==> src/rtl/atto_port_scheduler.sv <==
// Round-robin, credit-gated scheduler for one atto router output port.
// Drives the crossbar select and the two-phase diff-pair flit strobe.
module atto_port_scheduler #(
    parameter int NUM_REQ  = 3,
    parameter int CREDITS  = 4,
    parameter int CREDIT_W = 3
) (
    input  logic                clka,
    input  logic                rsta,
    input  logic [NUM_REQ-1:0]  req_din,
    input  logic                credit_return_din,
    output logic [NUM_REQ-1:0]  grant_dout,
    output logic [1:0]          xbar_sel_dout,
    output logic [1:0]          diff_pair_dout,
    output logic [CREDIT_W-1:0] credit_count_dout,
    output logic                stall_dout,
    output logic                credit_err_dout
);

    localparam logic [1:0] IDLE  = 2'd0;
    localparam logic [1:0] GRANT = 2'd1;
    localparam logic [1:0] STALL = 2'd2;

    localparam logic [CREDIT_W-1:0] CRED_MAX = CREDIT_W'(CREDITS);
    localparam logic [CREDIT_W-1:0] CRED_ONE = CREDIT_W'(1);

    logic [1:0]          state_q, state_d;
    logic [1:0]          ptr_q, ptr_d;
    logic [NUM_REQ-1:0]  grant_q, grant_d;
    logic [1:0]          xsel_q;
    logic [1:0]          dp_q;
    logic [CREDIT_W-1:0] cred_q, cred_d;
    logic                err_q, err_d;

    logic [3:0]          elig;
    logic                elig_any;
    logic                pick_vld;
    logic [1:0]          pick_idx;
    logic [2:0]          scan;
    logic                do_grant;

    // The previous grant masks its owner so a held req is not served twice.
    assign elig     = 4'(req_din & ~grant_q);
    assign elig_any = |elig;

    always_comb begin
        pick_vld = 1'b0;
        pick_idx = 2'd0;
        scan     = 3'd0;
        // Descending scan: the lowest offset from ptr is written last and wins.
        for (int k = NUM_REQ - 1; k >= 0; k--) begin
            scan = {1'b0, ptr_q} + 3'(k);
            if (scan >= 3'(NUM_REQ))
                scan = scan - 3'(NUM_REQ);
            if (elig[scan[1:0]]) begin
                pick_vld = 1'b1;
                pick_idx = scan[1:0];
            end
        end
    end

    assign do_grant = pick_vld && (cred_q != '0);

    always_comb begin
        grant_d = '0;
        for (int i = 0; i < NUM_REQ; i++)
            grant_d[i] = do_grant && (pick_idx == 2'(i));
    end

    always_comb begin
        ptr_d = ptr_q;
        if (do_grant)
            ptr_d = (pick_idx == 2'(NUM_REQ - 1)) ? 2'd0 : pick_idx + 2'd1;
    end

    always_comb begin
        state_d = IDLE;
        case (state_q)
            STALL:   state_d = do_grant ? GRANT : (elig_any ? STALL : IDLE);
            default: state_d = do_grant ? GRANT : (elig_any ? STALL : IDLE);
        endcase
    end

    always_comb begin
        cred_d = cred_q;
        err_d  = err_q;
        if (do_grant && !credit_return_din)
            cred_d = cred_q - CRED_ONE;
        else if (!do_grant && credit_return_din) begin
            if (cred_q == CRED_MAX)
                err_d = 1'b1;
            else
                cred_d = cred_q + CRED_ONE;
        end
    end

    always_ff @(posedge clka) begin
        if (rsta) begin
            state_q <= IDLE;
            ptr_q   <= 2'd0;
            grant_q <= '0;
            xsel_q  <= 2'd0;
            dp_q    <= 2'b10;
            cred_q  <= CRED_MAX;
            err_q   <= 1'b0;
        end else begin
            state_q <= state_d;
            ptr_q   <= ptr_d;
            grant_q <= grant_d;
            cred_q  <= cred_d;
            err_q   <= err_d;
            if (do_grant) begin
                xsel_q <= pick_idx;
                dp_q   <= ~dp_q;
            end
        end
    end

    assign grant_dout        = grant_q;
    assign xbar_sel_dout     = xsel_q;
    assign diff_pair_dout    = dp_q;
    assign credit_count_dout = cred_q;
    assign stall_dout        = (state_q == STALL);
    assign credit_err_dout   = err_q;

endmodule

==> config.mk <==
export PLATFORM = asap7
export DESIGN_NAME = atto_port_scheduler
export DESIGN_NICKNAME = d
export VERILOG_FILES = /design/src/rtl/atto_port_scheduler.sv
export SDC_FILE = /design/constraint.sdc
export NUM_CORES = 1
export LEC_CHECK = 0
export BUFFER_PORTS_ARGS = -buffer_cell BUFx2_ASAP7_75t_R
export CORE_MARGIN = 1
export CORE_UTILIZATION = 45
export CORNER = BC
export CTS_BUF_LIST = BUFx4_ASAP7_75t_R BUFx8_ASAP7_75t_R BUFx16f_ASAP7_75t_R
export CTS_CLUSTER_SIZE = 8
export DETAILED_ROUTE_END_ITERATION = 8
export GPL_TIMING_DRIVEN = 1
export PLACE_DENSITY = 0.69
export SYNTH_ARGS = -nofsm -noshare
export SYNTH_HDL_FRONTEND = slang
export SYNTH_SLANG_ARGS = --single-unit
==> constraint.sdc <==
# times in ps, capacitances in fF
create_clock -name clka -period 170 [get_ports clka]
set_input_delay 51 -clock clka [delete_from_list [all_inputs] [get_ports clka]]
set_output_delay 51 -clock clka [all_outputs]
set_load 3 [all_outputs]
==> asap7_excerpts/config.mk <==
# Some lines of asap7/config.mk
# A value set with ?= is a default, which the design's own settings replace.
export DONT_USE_CELLS          = *x1p*_ASAP7* *xp*_ASAP7*
export DONT_USE_CELLS          += SDF* ICG*
export IO_PLACER_H             ?= M4
export IO_PLACER_V             ?= M5
export PLACE_DENSITY ?= 0.60
export MIN_ROUTING_LAYER       ?= M2
export MIN_CLK_ROUTING_LAYER   ?= M4
export MAX_ROUTING_LAYER       ?= M7
==> asap7_excerpts/tech.lef <==
# Some lines of asap7/lef/asap7_tech_1x_201209.lef
LAYER M2
  TYPE ROUTING ;
  DIRECTION HORIZONTAL ;
  WIDTH 0.018 ;
  PITCH 0.045 0.036 ;
END M2
LAYER M3
  TYPE ROUTING ;
  DIRECTION VERTICAL ;
  PITCH 0.036 ;
  WIDTH 0.018 ;
END M3
LAYER M4
  TYPE ROUTING ;
  DIRECTION HORIZONTAL ;
  PITCH 0.048 ;
  WIDTH 0.024 ;
END M4
LAYER M5
  TYPE ROUTING ;
  DIRECTION VERTICAL ;
  PITCH 0.048 ;
  WIDTH 0.024 ;
END M5
LAYER M6
  TYPE ROUTING ;
  DIRECTION HORIZONTAL ;
  PITCH 0.064 ;
  WIDTH 0.032 ;
END M6
LAYER M7
  TYPE ROUTING ;
  DIRECTION VERTICAL ;
  PITCH 0.064 ;
  WIDTH 0.032 ;
  TYPE ROUTING ;
  DIRECTION VERTICAL ;
END M7
# Some lines of asap7/lef/asap7sc7p5t_28_R_1x_220121a.lef
SITE asap7sc7p5t
  CLASS CORE ;
  SIZE 0.054 BY 0.270 ;
END asap7sc7p5t
==> asap7_excerpts/setRC.tcl <==
# Some lines of asap7/setRC.tcl
# kohm/um and fF/um, for estimates until the routed wires are extracted.
set_layer_rc -layer M2 -resistance 4.62311E-02 -capacitance 1.84542E-01
set_layer_rc -layer M3 -resistance 3.63251E-02 -capacitance 1.53955E-01
set_layer_rc -layer M4 -resistance 2.03083E-02 -capacitance 1.89434E-01
set_layer_rc -layer M5 -resistance 1.93005E-02 -capacitance 1.71593E-01
set_layer_rc -layer M6 -resistance 1.18619E-02 -capacitance 1.76146E-01
set_layer_rc -layer M7 -resistance 1.25311E-02 -capacitance 1.47030E-01
set_wire_rc -signal -resistance 3.23151E-02 -capacitance 1.73323E-01
set_wire_rc -clock -resistance 5.13971E-02 -capacitance 1.44549E-01
==> asap7_excerpts/cells.lib <==
/* Parts of the Liberty data used for synthesis and timing (excerpt, values as in the source). It
   holds, for a selection of cell families, the type with the most total area after synthesis of run
   1. Some cells of the worst setup path after synthesis of run 1 are included. Some of that path's
   arcs have their delay table, in full. Where several tables fit an arc's edges, the slowest sets
   its delay; tables that set no delay on this path are left out. The other tables are samples, cut
   to their first index points. Units and nominal conditions, the same in each file, are given once.
   Other cells, attributes and tables are omitted. */
/* asap7/lib/NLDM/asap7sc7p5t_INVBUF_RVT_FF_nldm_220122.lib.gz */
library (asap7sc7p5t_INVBUF_RVT_FF_nldm_211120) {
  delay_model : table_lookup;
  capacitive_load_unit (1,ff);
  leakage_power_unit : "1pW";
  time_unit : "1ps";
  voltage_unit : "1V";
  nom_temperature : 0;
  nom_voltage : 0.77;
  operating_conditions (PVT_0P77V_0C) {
    process : 1;
    temperature : 0;
    voltage : 0.77;
  }
  lu_table_template (delay_template_7x7_x1) {
    variable_1 : input_net_transition;
    variable_2 : total_output_net_capacitance;
  }
  cell (BUFx6f_ASAP7_75t_R) {
    area : 0.1458;
    pin (Y) {
      direction : output;
      function : "A";
      max_capacitance : 184.32;
      timing () {
        related_pin : "A";
        timing_sense : positive_unate;
        timing_type : combinational;
        cell_fall (delay_template_7x7_x1) {
          index_1 ("5, 10, 20, 40, 80, 160, 320");
          index_2 ("2.88, 5.76, 11.52, 23.04, 46.08, 92.16, 184.32");
          values ( \
            "11.6621, 13.293, 16.0337, 20.8956, 30.1405, 48.369, 84.7359", \
            "13.3651, 14.9841, 17.745, 22.5971, 31.841, 50.0699, 86.4332", \
            "16.4406, 18.0847, 20.795, 25.6444, 34.9128, 53.1437, 89.5148", \
            "20.8547, 22.59, 25.426, 30.38, 39.6808, 57.9089, 94.2168", \
            "27.0463, 28.9333, 31.9833, 37.1106, 46.4456, 64.7215, 101.006", \
            "35.7222, 37.8226, 41.1084, 46.4533, 55.8543, 74.0139, 110.301", \
            "48.2373, 50.5824, 54.2681, 60.1279, 69.7688, 87.9994, 124.265" \
          );
        }
      }
    }
    pin (A) {
      direction : input;
      capacitance : 1.33316;
      rise_capacitance : 1.33316;
      fall_capacitance : 1.32962;
    }
  }
  cell (INVx1_ASAP7_75t_R) {
    area : 0.04374;
    leakage_power () {
      value : 32.6162;
    }
    pin (Y) {
      direction : output;
      function : "!A";
      max_capacitance : 46.08;
    }
    pin (A) {
      direction : input;
      capacitance : 0.683716;
      rise_capacitance : 0.683678;
      fall_capacitance : 0.683716;
    }
  }
}
/* asap7/lib/NLDM/asap7sc7p5t_SIMPLE_RVT_FF_nldm_211120.lib.gz */
library (asap7sc7p5t_SIMPLE_RVT_FF_nldm_250407) {
  lu_table_template (delay_template_7x7) {
    variable_1 : input_net_transition;
    variable_2 : total_output_net_capacitance;
  }
  cell (NAND2x2_ASAP7_75t_R) {
    area : 0.1458;
    pin (Y) {
      direction : output;
      function : "(!A) + (!B)";
      max_capacitance : 92.16;
      timing () {
        related_pin : "A";
        timing_sense : negative_unate;
        timing_type : combinational;
        cell_rise (delay_template_7x7) {
          index_1 ("5, 10, 20, 40, 80, 160, 320");
          index_2 ("1.44, 2.88, 5.76, 11.52, 23.04, 46.08, 92.16");
          values ( \
            "7.70223, 9.71987, 13.6363, 21.3366, 36.6264, 67.135, 128.084", \
            "9.34862, 11.3785, 15.3199, 23.0438, 38.3531, 68.8662, 129.848", \
            "12.2252, 14.6549, 18.7669, 26.515, 41.8539, 72.3806, 133.367", \
            "16.3774, 19.5022, 24.8643, 33.517, 48.88, 79.4439, 140.475", \
            "22.4811, 26.5498, 33.5988, 44.9362, 62.9085, 93.5507, 154.657", \
            "31.7285, 37.1278, 46.3945, 61.2255, 84.9883, 121.485, 183.076", \
            "46.8582, 53.7978, 65.5195, 85.1937, 116.415, 164.683, 238.864" \
          );
        }
      }
    }
    pin (A) {
      direction : input;
      capacitance : 2.09909;
      rise_capacitance : 2.09909;
      fall_capacitance : 2.03619;
    }
    pin (B) {
      direction : input;
      capacitance : 2.22176;
      rise_capacitance : 2.21795;
      fall_capacitance : 2.22176;
    }
  }
  cell (XNOR2x2_ASAP7_75t_R) {
    area : 0.16038;
    cell_leakage_power : 154.365;
    leakage_power () {
      value : 154.365;
    }
    pin (Y) {
      direction : output;
      function : "(A * B) + (!A * !B)";
      max_capacitance : 92.16;
      timing () {
        related_pin : "B";
        timing_sense : negative_unate;
        timing_type : combinational;
        when : "!A";
        cell_fall (delay_template_7x7) {
          index_1 ("5, 10, 20, 40, 80, 160, 320");
          index_2 ("1.44, 2.88, 5.76, 11.52, 23.04, 46.08, 92.16");
          values ( \
            "24.56, 27.1547, 31.4057, 38.8004, 52.5193, 79.3931, 132.907", \
            "25.7601, 28.3497, 32.6001, 39.9901, 53.7281, 80.5736, 134.113", \
            "27.6704, 30.2613, 34.5213, 41.9206, 55.6373, 82.525, 136.033", \
            "30.3133, 32.8804, 37.1038, 44.4967, 58.2212, 85.0833, 138.608", \
            "34.0129, 36.5606, 40.8017, 48.1692, 61.8567, 88.7215, 142.259", \
            "38.8308, 41.4018, 45.6585, 53.0398, 66.7461, 93.5975, 147.034", \
            "44.7823, 47.3656, 51.6344, 59.0338, 72.7726, 99.6366, 153.142" \
          );
        }
      }
    }
    pin (A) {
      direction : input;
      capacitance : 1.08224;
      rise_capacitance : 1.07583;
      fall_capacitance : 1.08224;
    }
    pin (B) {
      direction : input;
      capacitance : 1.01434;
      rise_capacitance : 1.01434;
      fall_capacitance : 0.918217;
    }
  }
}
/* asap7/lib/NLDM/asap7sc7p5t_SEQ_RVT_FF_nldm_220123.lib */
library (asap7sc7p5t_SEQ_RVT_FF_nldm_220123) {
  power_lut_template (passive_power_template_7x1) {
    variable_1 : input_transition_time;
  }
  cell (DFFHQNx1_ASAP7_75t_R) {
    area : 0.2916;
    leakage_power () {
      value : 150.698;
    }
    pin (QN) {
      direction : output;
      function : "IQN";
      max_capacitance : 46.08;
    }
    pin (CLK) {
      direction : input;
      capacitance : 0.52201;
      rise_capacitance : 0.517449;
      fall_capacitance : 0.52201;
      internal_power () {
        when : "(!D * !QN)";
        fall_power (passive_power_template_7x1) {
          index_1 ("5, 10");
          values ( \
            "0.729938, 0.724046" \
          );
        }
      }
    }
    pin (D) {
      direction : input;
      capacitance : 0.62135;
      rise_capacitance : 0.62135;
      fall_capacitance : 0.619256;
    }
    ff (IQN,IQNN) {
      clocked_on : "CLK";
      next_state : "!D";
    }
  }
}
======== Word-level counts from Yosys, hierarchy flattened ========
Index checks and enable logic that the tools add are counted.
word-level totals
  output and inout port bits .............. 12
  input bits .............................. 6
  word-level logic and storage cells ...... 67
  register bits ........................... 15
cells by class
  $lt $le $gt $ge ......................... 6
  equal/unequal tests ..................... 5
  mux-type cells .......................... 21
  reduce and logical (&&, ||, !) cells .... 15
  add/sub/neg operators ................... 8
  bitwise logic cells ..................... 4
operator list
  kind                                                                number
  2-to-1 mux 2 bit                                                    8
  < comparator 2 x 3 -> 1 bit (second input constant)                 3
  2-to-1 mux 3 bit                                                    3
  2-to-1 mux 1 bit                                                    7
  binary-select mux 1 bit (select 2 bit)                              3
  greater-or-equal comparator 3 x 2 -> 1 bit (second input constant)  2
  logical AND 1 bit                                                   6
  subtractor 2 bit (second input constant)                            3
  bitwise AND 3 x 4 -> 4 bit                                          1
  == test 2 bit (second input constant)                               2
  NOT 3 -> 4 bit                                                      1
  OR reduction 4 bit                                                  1
  adder 2 x 1 -> 3 bit (second input constant)                        1
  adder 2 x 2 -> 3 bit (second input constant)                        1
  adder 3 x 1 -> 3 bit (second input constant)                        1
  == test 3 bit (second input constant)                               1
  AND reduction 3 bit                                                 1
  nonzero test 3 bit                                                  1
  subtractor 3 x 1 -> 3 bit (second input constant)                   1
  adder 2 x 1 -> 2 bit (second input constant)                        1
  == test 2 x 1 -> 1 bit (second input constant)                      1
  greater-or-equal comparator 2 bit (second input constant)           1
  zero test 1 bit                                                     2
  zero test 2 bit                                                     1
  other kinds (6)                                                     6

======== Logic depth before layout (Yosys ltp) ========
Gate-level depths: netlist of run 1.
  depth after elaboration ................. 13
  mapped depth ............................ 5
  depth with buffers taken out ............ 4

======== Worst setup path before layout of run 1 ========
OpenSTA, ideal clock, no wires.
  path type ............................... input port to flip-flop
  start ................................... in req_din[1]
  end ..................................... reg dp_q[1] (netlist: diff_pair_dout[1])
  slack ................................... 4.8 ps
  stages on the path ...................... 5
  data required time ...................... 155.4 ps
  buffers on the path ..................... 1
  setup time .............................. 14.6 ps
  arrival time ............................ 150.7 ps
  cell sequence ........................... AO222x2 BUFx6f NAND2x2 XNOR2x2 NAND2x1
on the way
  word-level cells in the longest chain between the ends .. 7
  elaborated cells between the ends (all ways) .. 11
  those cells by class .................... 9 x mux; 1 x bitwise; 1 x reduce/logical
RTL lines
  what                                    line  source
  from (decl)                             10    input logic [NUM_REQ-1:0] req_din,
  bitwise AND 3 x 4 -> 4 bit (*)          43    assign elig = 4'(req_din & ~grant_q);
  binary-select mux 1 bit (select 2 bit)  55    if (elig[scan[1:0]]) begin
  2-to-1 mux 1 bit (implied by the code)  55
  2-to-1 mux 1 bit (2 in a row)           55
  2-to-1 mux 1 bit (*)                    55
  logical AND 1 bit (*)                   62    assign do_grant = pick_vld && (cred_q != '0);
  to (signal assigned)                    114   dp_q <= ~dp_q;
  to (decl)                               31    logic [1:0] dp_q;
Every way passes the cells marked *; elsewhere a longest branch is shown, timed or not. The select of a mux whose other input is x is not followed.
A chain may end at the register's enable or synchronous reset.

======== Worst setup path in the final report of run 1 ========
  start ................................... reg grant_q[2] (netlist: grant_dout[2])
  end ..................................... out grant_dout[2]
RTL lines
  what                    line  source
  from (decl)             29    logic [NUM_REQ-1:0] grant_q, grant_d;
  from (signal assigned)  109   grant_q <= grant_d;
  to (decl)               12    output logic [NUM_REQ-1:0] grant_dout,
No word-level cell between the ends.

======== Use of the excerpt's cells after synthesis of run 1 ========
instances and area
  cell                           number  total area (µm²)
  DFFHQNx1                       14      4.082
  INVx1                          15      0.656
  XNOR2x2                        3       0.481
  BUFx6f                         1       0.146
  NAND2x2                        1       0.146
  types not in the excerpt (25)  51      5.453
  all cells                      85      10.964

======== Cell delays on the worst setup path before layout of run 1 ========
OpenSTA, ideal clock, no wires.
launch
  path type ............................... input port to flip-flop
  arrival at the input port ............... 51.0 ps
arc by arc
  cell     arc    edges       input transition (ps)  fanout  output load (fF)  cell delay (ps)
  AO222x2  A2->Y  fall->fall  0.0                    4       3.21              33.9
  BUFx6f   A->Y   fall->fall  15.9                   10      9.00              18.4
  NAND2x2  A->Y   fall->rise  11.2                   5       4.28              13.7
  XNOR2x2  B->Y   rise->fall  19.4                   1       1.08              26.9
  NAND2x1  B->Y   fall->rise  7.7                    1       0.62              6.8
end of the path
  arrival time ............................ 150.7 ps
  data required time ...................... 155.4 ps
  slack ................................... 4.8 ps

==> results of run 1 <==
-- power by group --
part | internal [mW] | total, mW | switching [mW]
combinational | 0.104 | 0.206 | 0.102
clock | 0.0684 | 0.109 | 0.0403
sequential | 0.166 | 0.182 | 0.0153
-- how the worst max path moves through the flow --
stage	from	to	slack (ps)	depth (start not counted)
after floorplan	req_din[1]	diff_pair_dout[1]	5	5
after global placement	req_din[2]	credit_count_dout[0]	-12	5
after detailed placement	req_din[2]	credit_count_dout[2]	-13	5
after CTS	credit_count_dout[2]	credit_count_dout[2]	0.6	2
after global routing	grant_dout[1]	grant_dout[1]	0.7	3
final	grant_dout[2]	grant_dout[2]	4	3
-- state kept, by name (all words and copies together), names as in the netlist --
| name | count |
|---|---|
| xbar_sel_dout | 1 |
| diff_pair_dout | 2 |
| grant_dout | 3 |
| credit_count_dout | 3 |
| ptr_q | 2 |
| state_q | 2 |
| credit_err_dout | 1 |
-- cell type report --
cell class / instances / area (um2) / share of cell area, %
inverters: 16 / 0.714 / 5.01
well taps: 34 / 0.991 / 6.95
clock buffers: 4 / 0.481 / 3.37
multi-input cells: 48 / 5.50 / 38.5
repair buffers: 31 / 2.46 / 17.3
flip-flops and latches: 14 / 4.11 / 28.8
-- synth_stat cells (all sizes together) --
master / n
BUF: 7
NOR3: 1
AO31: 1
NOR2: 1
AO21: 3
NAND2: 5
AND4: 1
DFFHQN: 14
OR3: 4
OAI22: 1
OAI21: 4
OR5: 1
XNOR2: 4
AND2: 5
OA211: 3
OA21: 2
AO221: 1
INV: 16
AND3: 4
AO32: 2
AOI21: 2
NAND3: 1
AND5: 1
AO222: 1
-- cell families after synthesis --
logic type / count (synthesis) / share of synthesized area [%]
AO/OA/AOI/OAI: 20 / 22.3
AND/OR/NAND/NOR: 24 / 21.8
buffers and inverters: 23 / 12.6
XOR/XNOR: 4 / 5.98
flip-flops: 14 / 37.2
-- worst max-delay path, stage by stage (launching register included) --
cell	delay, ps
DFFHQNx1	40
BUFx3	16
INVx1	5
BUFx2	16
-- layer usage --
layer,vias up,share of wire (%),track usage [%]
M1,337,-,-
M2,406,39,10.1
M3,45,47,9.43
M4,15,8.4,2.80
M5,0,5.6,2.17
M6,0,0,0
M7,-,0,0
-- timing repair --
item / 4_1_cts / 5_1_grt
cloned: 0 / 0
gates resized for setup: 2 / 0
setup buffers: 1 / 2
hold buffers: 0 / 0
hold endpoints to repair: 0 / 0
endpoints found under the setup margin: 2 / 2
==> flow_summary.json, run 1 <==
{
  "r2r_setup_slack_ps": 11,
  "portBuffers": 17,
  "finalCriticalPeriod_ps": 166,
  "final-hold-violation-count": 0,
  "final_nets": 120,
  "fin_ws_ps": 4.02,
  "crit_type": "flip-flop to output port",
  "wl_per_cell_um": 1.22,
  "grt_pass1_wl_um": 316,
  "clk_pin_slew_ps": 13,
  "crit_fanout": 3,
  "grt_util_all_layers_pct": 4.98,
  "rr_startpoint": "grant_dout[2]",
  "syn_area_per_cell_um2": 0.129,
  "synthCells": 85,
  "num_io_pins": 18,
  "peakVddDrop_v": 0.0110,
  "fin_util_pct": 63.9,
  "placed_cell_area_um2": 13.5,
  "areaGrowthSynthToFinish_pct": 30.1,
  "cap_violations": 0,
  "worst_pin_slew_ps": 39.8,
  "numCtsBuffers": 3,
  "slew_headroom_pct": 87.6,
  "netlist_top_cells_area": "DFFHQNx1 (37%), INVx1 (6.0%), XNOR2x2 (4.4%)",
  "total_power_mw": 0.496,
  "hold_start": "rsta",
  "cp_data_arrival_time_ps": 115,
  "cts.path.max_buffers": 2,
  "m4_wirelength_um": 15,
  "skew_ps": 1.68,
  "reg2reg_depth": 4,
  "synth_seq_cells": 14,
  "via_count": 803,
  "die_w_um": 6.94,
  "grt_pass1_vias": 806,
  "worst_hold_path.endpoint": "credit_count_dout[1]",
  "ys_seq_area_share_pct": 37.2,
  "fin_hold_ws_ps": 24.8,
  "wl_m2_um": 69,
  "drive_gt1_share_pct": 48.7,
  "coreArea_um2": 22.3,
  "drtIter0Drc": 19,
  "drc": 0,
  "stdcell_area_um2": 14.3,
  "dieHeight_um": 6.94,
  "hold_path.class": "primary input to flip-flop",
  "final_common_cell": "BUFx2",
  "hold_path_depth": 2,
  "yosysWarnings": 1,
  "finalSetupTns_ps": 0,
  "synth_fp_nets": 91,
  "synth_area_um2": 11.0,
  "dpl_worst_slack_ps": -13.3,
  "cts-root-buf": "BUFx4",
  "required_ps": 119,
  "slew_viol_final": 0,
  "leakage_nw": 8.81,
  "wl_m3_um": 85,
  "vias_per_cell": 5.46,
  "layout_common_cells": "BUFx2 (17), INVx1 (15), BUFx3 (14)",
  "grt_start_max_net_pins": 13,
  "fmax_ghz": 6.02,
  "end_kind": "output port",
  "fin_cells": 147,
  "status": "complete, no violations",
  "p_per_area_nw_per_um2": 34800,
  "dr.pass1.iters": 3,
  "num_rows": 17,
  "cts_tree": "done",
  "rsz0062_at_grt": "false",
  "yosysTopAreaCell": "DFFHQNx1",
  "fin_crit_sh_pct": 97.6,
  "gpl.final_weighted_congestion": 0.497,
  "ctsHtreeMaxLevel": 1,
  "start_util_pct": 49.2,
  "ant_nets": 0,
  "hpwl_um": 149,
  "n_antenna_cell": 0,
  "drt_wl_total_um": 179,
  "dp_cells": 140,
  "overflow": 0,
  "fp.dieArea_um2": 48.1,
  "synth_top_area_share_pct": 37.2,
  "setup_violations": 0,
  "cts.sinks": 14,
  "crit_path_start_kind": "flip-flop",
  "insertion_delay_ps": 37,
  "fillCellCount": 125,
  "synth.distinct_cells": 30,
  "r2r-end": "credit_count_dout[2]"
}
(Power assumes the default switching activity.)
==> run 2: changes to the inputs <==
- PLACE_DENSITY: 0.69 -> 0.71
- clock period: 170 -> 140 ps (I/O delays scaled with it)
==> flow_summary.json, run 2 (same netlist as run 1, synthesis figures left out) <==
{
  "m4_wirelength_um": 20,
  "grt_pass1_wl_um": 364,
  "drive_gt1_share_pct": 61.2,
  "die_w_um": 6.94,
  "grt.m3_usage_pct": 12.1,
  "grt_start_max_net_pins": 9,
  "hpwl_um": 155,
  "ctsHtreeMaxLevel": 1,
  "final_nets": 136,
  "violations": "setup timing",
  "worst_hold_path.endpoint": "credit_err_dout",
  "crit_buf_inv": 3,
  "cts.sinks": 14,
  "cts_tree": "done",
  "drc": 0,
  "crit_type": "flip-flop to output port",
  "rsz0062_at_grt": "true",
  "fin_crit_sh_pct": 113,
  "num_rows": 17,
  "crit_family": "flip-flops",
  "slowest_delay_ps": 40,
  "wl_per_cell_um": 1.44,
  "drt_wl_total_um": 235,
  "wl_m3_um": 121,
  "dp_cells": 143,
  "end_kind": "output port",
  "crit_fanout": 2,
  "fin_util_pct": 76.5,
  "cts-root-buf": "BUFx4",
  "required_ps": 98,
  "slew_viol_final": 0,
  "p_per_area_nw_per_um2": 41900,
  "wl_m2_um": 88,
  "clk_pin_slew_ps": 14,
  "gpl.final_weighted_congestion": 0.500,
  "ant_nets": 0,
  "m4_usage_pct": 2.29,
  "r2r_setup_slack_ps": -16,
  "layout_common_cells": "BUFx3 (29), DFFHQNx1 (14), BUFx6f (13)",
  "fin_ws_ps": -18.7,
  "via_count": 920,
  "vias_per_cell": 5.64,
  "setup_violations": 23,
  "final_common_cell": "BUFx3",
  "grt_util_all_layers_pct": 5.70,
  "final-hold-violation-count": 0,
  "rr_startpoint": "grant_dout[0]",
  "stdcell_area_um2": 17.1,
  "grt_use_m2_pct": 11.9,
  "numCtsBuffers": 3,
  "worst_pin_slew_ps": 37.0,
  "portBuffers": 17,
  "hold_path_depth": 3,
  "finalCriticalPeriod_ps": 159,
  "total_power_mw": 0.715,
  "fin_hold_ws_ps": 24.9,
  "placed_cell_area_um2": 13.9,
  "cp_data_arrival_time_ps": 117,
  "fp.dieArea_um2": 48.1,
  "peakVddDrop_v": 0.0177,
  "cts.path.max_buffers": 2,
  "fmax_ghz": 6.30,
  "n_antenna_cell": 0,
  "dieHeight_um": 6.94,
  "path_cells": "BUFx3 -> INVx3 -> BUFx6f",
  "hold_path.class": "primary input to flip-flop",
  "start_util_pct": 49.2,
  "coreArea_um2": 22.3,
  "cp_slowest_cell": "DFFHQNx1",
  "status": "complete, but fails checks",
  "grt-busiest-layer": "M3",
  "leakage_nw": 12.2,
  "reg2reg_depth": 6,
  "dr.pass1.iters": 2,
  "crit_path_start_kind": "flip-flop",
  "skew_ps": 1.58,
  "slew_headroom_pct": 88.5,
  "fin_cells": 163,
  "areaGrowthSynthToFinish_pct": 55.7,
  "overflow": 0,
  "drtIter0Drc": 14,
  "cp.depth": 3,
  "hold_start": "rsta",
  "insertion_delay_ps": 37,
  "cap_violations": 0,
  "grt_pass1_vias": 885,
  "r2r-end": "ptr_q[1]",
  "num_io_pins": 18
}
-- run 2: cell count changes in the layout (fill, tap and decap cells not counted), moves of 2 or more --
cell      delta
BUFx3       +15
BUFx6f      +13
BUFx2       -12
INVx1        -7
INVx2        +4
DFFHQNx1     +2
DFFHQNx2     -2
INVx3        +2
-- run 2: metrics by stage --
stage,setup WS [ps],TNS [ps]
final,-18.7,-208
after global routing,-19.9,-258
after CTS,-16.0,-182
after detailed placement,-36.4,-282
after global placement,-34.9,-275
after floorplan,-17.8,-106
-- run 2: area by class of cell --
cell class              instances  area, um2
inverters                      16      0.889
flip-flops and latches         14       4.08
fillers                       102       5.23
repair buffers                 47       4.80
well taps                      34      0.991
clock buffers                   4      0.481
multi-input cells              48       5.83
-- run 2: power breakdown --
part           internal, mW  switching [mW]
clock                0.0832          0.0529
sequential            0.200          0.0165
combinational         0.203           0.160
-- run 2: worst reg2reg max path, stage delays in order (launching register included) --
cell and delay, ps:
DFFHQNx1 40, BUFx3 19, BUFx6f 12, AO32x1 22, AO221x1 25, INVx1 11, OA211x2 20
-- run 2: routing by layer --
layer / up-vias / part of all wire (%)
M1: 369 / -
M2: 482 / 37
M3: 60 / 51
M4: 9 / 8.5
M5: 0 / 1.7
M6: 0 / 0
M7: - / 0
-- run 2: repair_timing --
item	in CTS	in global routing
hold endpoints to repair	0	0
setup buffers	14	2
hold buffers	0	0
setup endpoints to repair	20	23
gates resized for setup	34	5
gates cloned	0	0
pin swaps	13	5
-- run 2: worst max path at each step --
stage	end	start
3_3_place_gp	credit_err_dout	req_din[2]
2_1_floorplan	diff_pair_dout[1]	grant_dout[1]
3_5_place_dp	credit_count_dout[0]	req_din[2]
5_1_grt	credit_count_dout[1]	credit_count_dout[1]
6_report	credit_count_dout[0]	credit_count_dout[0]
4_1_cts	credit_count_dout[1]	credit_count_dout[1]
==> run 3: changes to the inputs <==
- CTS_BUF_LIST: BUFx4_ASAP7_75t_R BUFx8_ASAP7_75t_R BUFx16f_ASAP7_75t_R -> not set
==> flow_summary.json, run 3 (same netlist as run 1, synthesis figures left out) <==
{
  "postCtsHoldBufs": 0,
  "fmax_ghz": 6.43,
  "worst_hold_path.endpoint": "credit_err_dout",
  "final_common_cell": "BUFx3",
  "r2r_setup_slack_ps": -16,
  "num_io_pins": 18,
  "overflow": 0,
  "hpwl_um": 155,
  "hold_path.class": "primary input to flip-flop",
  "status": "complete, but fails checks",
  "stdcell_area_um2": 16.3,
  "required_ps": 165,
  "fillCellCount": 102,
  "skew_ps": 2.15,
  "wl_per_cell_um": 1.35,
  "peakVddDrop_v": 0.0136,
  "insertion_delay_ps": 32,
  "cts_tree": "done",
  "fp.dieArea_um2": 48.1,
  "rr_startpoint": "grant_dout[0]",
  "slew_viol_final": 0,
  "coreArea_um2": 22.3,
  "reg2reg_depth": 5,
  "gpl.final_weighted_congestion": 0.500,
  "p_per_area_nw_per_um2": 39600,
  "clk_pin_slew_ps": 20,
  "fin_crit_sh_pct": 111,
  "violations": "setup timing",
  "rsz0062_at_grt": "true",
  "areaGrowthSynthToFinish_pct": 48.5,
  "cp_slowest_cell": "AO222x2",
  "hold_start": "rsta",
  "final-hold-violation-count": 0,
  "start_util_pct": 49.2,
  "grt_pass1_wl_um": 342,
  "drc": 0,
  "grt_util_all_layers_pct": 5.48,
  "cap_violations": 0,
  "grt_start_max_net_pins": 9,
  "num_rows": 17,
  "end_kind": "flip-flop",
  "path_cells": "AO222x2 -> BUFx6f -> AND3x1 -> OAI21x1 -> OA211x2",
  "cts.sinks": 14,
  "crit_fanout": 8,
  "placed_cell_area_um2": 13.9,
  "finalCriticalPeriod_ps": 156,
  "numCtsBuffers": 3,
  "worst_pin_slew_ps": 38.1,
  "drtIter0Drc": 10,
  "ant_nets": 0,
  "n_antenna_cell": 0,
  "drive_gt1_share_pct": 58.4,
  "fin_ws_ps": -15.5,
  "grt_pass1_vias": 848,
  "cts.path.max_buffers": 2,
  "setup_violations": 20,
  "crit_buf_inv": 1,
  "drt_wl_total_um": 215,
  "wl_m3_um": 101,
  "vias_per_cell": 5.61,
  "dieHeight_um": 6.94,
  "r2r-end": "credit_count_dout[0]",
  "crit_family": "compound AO/OA/AOI/OAI gates",
  "final_nets": 132,
  "m4_wirelength_um": 16,
  "crit_path_start_kind": "flip-flop",
  "cts-root-buf": "BUFx2",
  "crit_type": "flip-flop to flip-flop",
  "layout_common_cells": "BUFx3 (26), DFFHQNx1 (14), BUFx6f (12)",
  "cp_data_arrival_time_ps": 180,
  "dr.pass1.iters": 2,
  "portBuffers": 17,
  "slew_headroom_pct": 88.1,
  "wl_m2_um": 86,
  "hold_path_depth": 3,
  "leakage_nw": 11.3,
  "via_count": 892,
  "ctsHtreeMaxLevel": 1,
  "slowest_delay_ps": 44,
  "die_w_um": 6.94,
  "fin_hold_ws_ps": 29.0
}
run 3: final cells by class:
type                       instances  area [um2]  share of cell area, %
tap                               34       0.991                   6.09
timing repair buffer              43        4.39                   26.9
multi-input combinational         48        5.63                   34.6
clock buffer                       4       0.335                   2.06
inverter                          16       0.860                   5.28
sequential                        14        4.08                   25.1
run 3: worst register-to-register path, stage delays in order, from the launching register on:
cell      delay (ps)
DFFHQNx1          42
AO222x2           44
BUFx6f            21
AND3x1            13
OAI21x1            8
OA211x2           20
run 3: worst max path at each step:
stage | to | startpoint | slack (ps) | cells after the start
floorplan | diff_pair_dout[1] | grant_dout[1] | -18 | 5
global placement | credit_err_dout | req_din[2] | -35 | 5
detailed placement | credit_count_dout[0] | req_din[2] | -36 | 6
CTS | credit_count_dout[1] | credit_count_dout[1] | -12 | 3
global route | credit_count_dout[1] | credit_count_dout[1] | -17 | 3
finish | credit_count_dout[0] | grant_dout[0] | -16 | 5
run 3: routing by layer:
layer  vias to the layer above  global-route usage [%]  part of all wire (%)
M1                         361                       -                     -
M2                         479                    11.0                    40
M4                          11                    2.29                   7.4
M5                           0                    2.52                   4.2
M6                           0                       0                     0
M3                          41                    10.9                    47
M7                           -                       0                     0
run 3: stage by stage:
| step | worst slack [ps] | cells | power, mW | utilization (%) | setup TNS [ps] |
|---|---|---|---|---|---|
| floorplan | -17.8 | 85 | 0.416 | - | -106 |
| global placement | -34.9 | 143 | 0.472 | 62.2 | -275 |
| detailed placement | -36.4 | 143 | 0.474 | 62.2 | -282 |
| CTS | -12.5 | 158 | 0.636 | 72.2 | -133 |
| global route | -16.5 | 159 | 0.661 | 73.0 | -239 |
| finish | -15.5 | 159 | 0.645 | 73.0 | -185 |
run 3: power breakdown:
part | leakage [nW] | switching (mW) | internal (mW)
sequential | 2.22 | 0.0160 | 0.199
combinational | 8.88 | 0.149 | 0.183
clock | 0.217 | 0.0520 | 0.0461
run 3: timing repair:
item / 4_1_cts / 5_1_grt
setup endpoints to repair: 19 / 24
setup buffers: 11 / 1
pin swaps: 13 / 4
resized for setup: 29 / 4
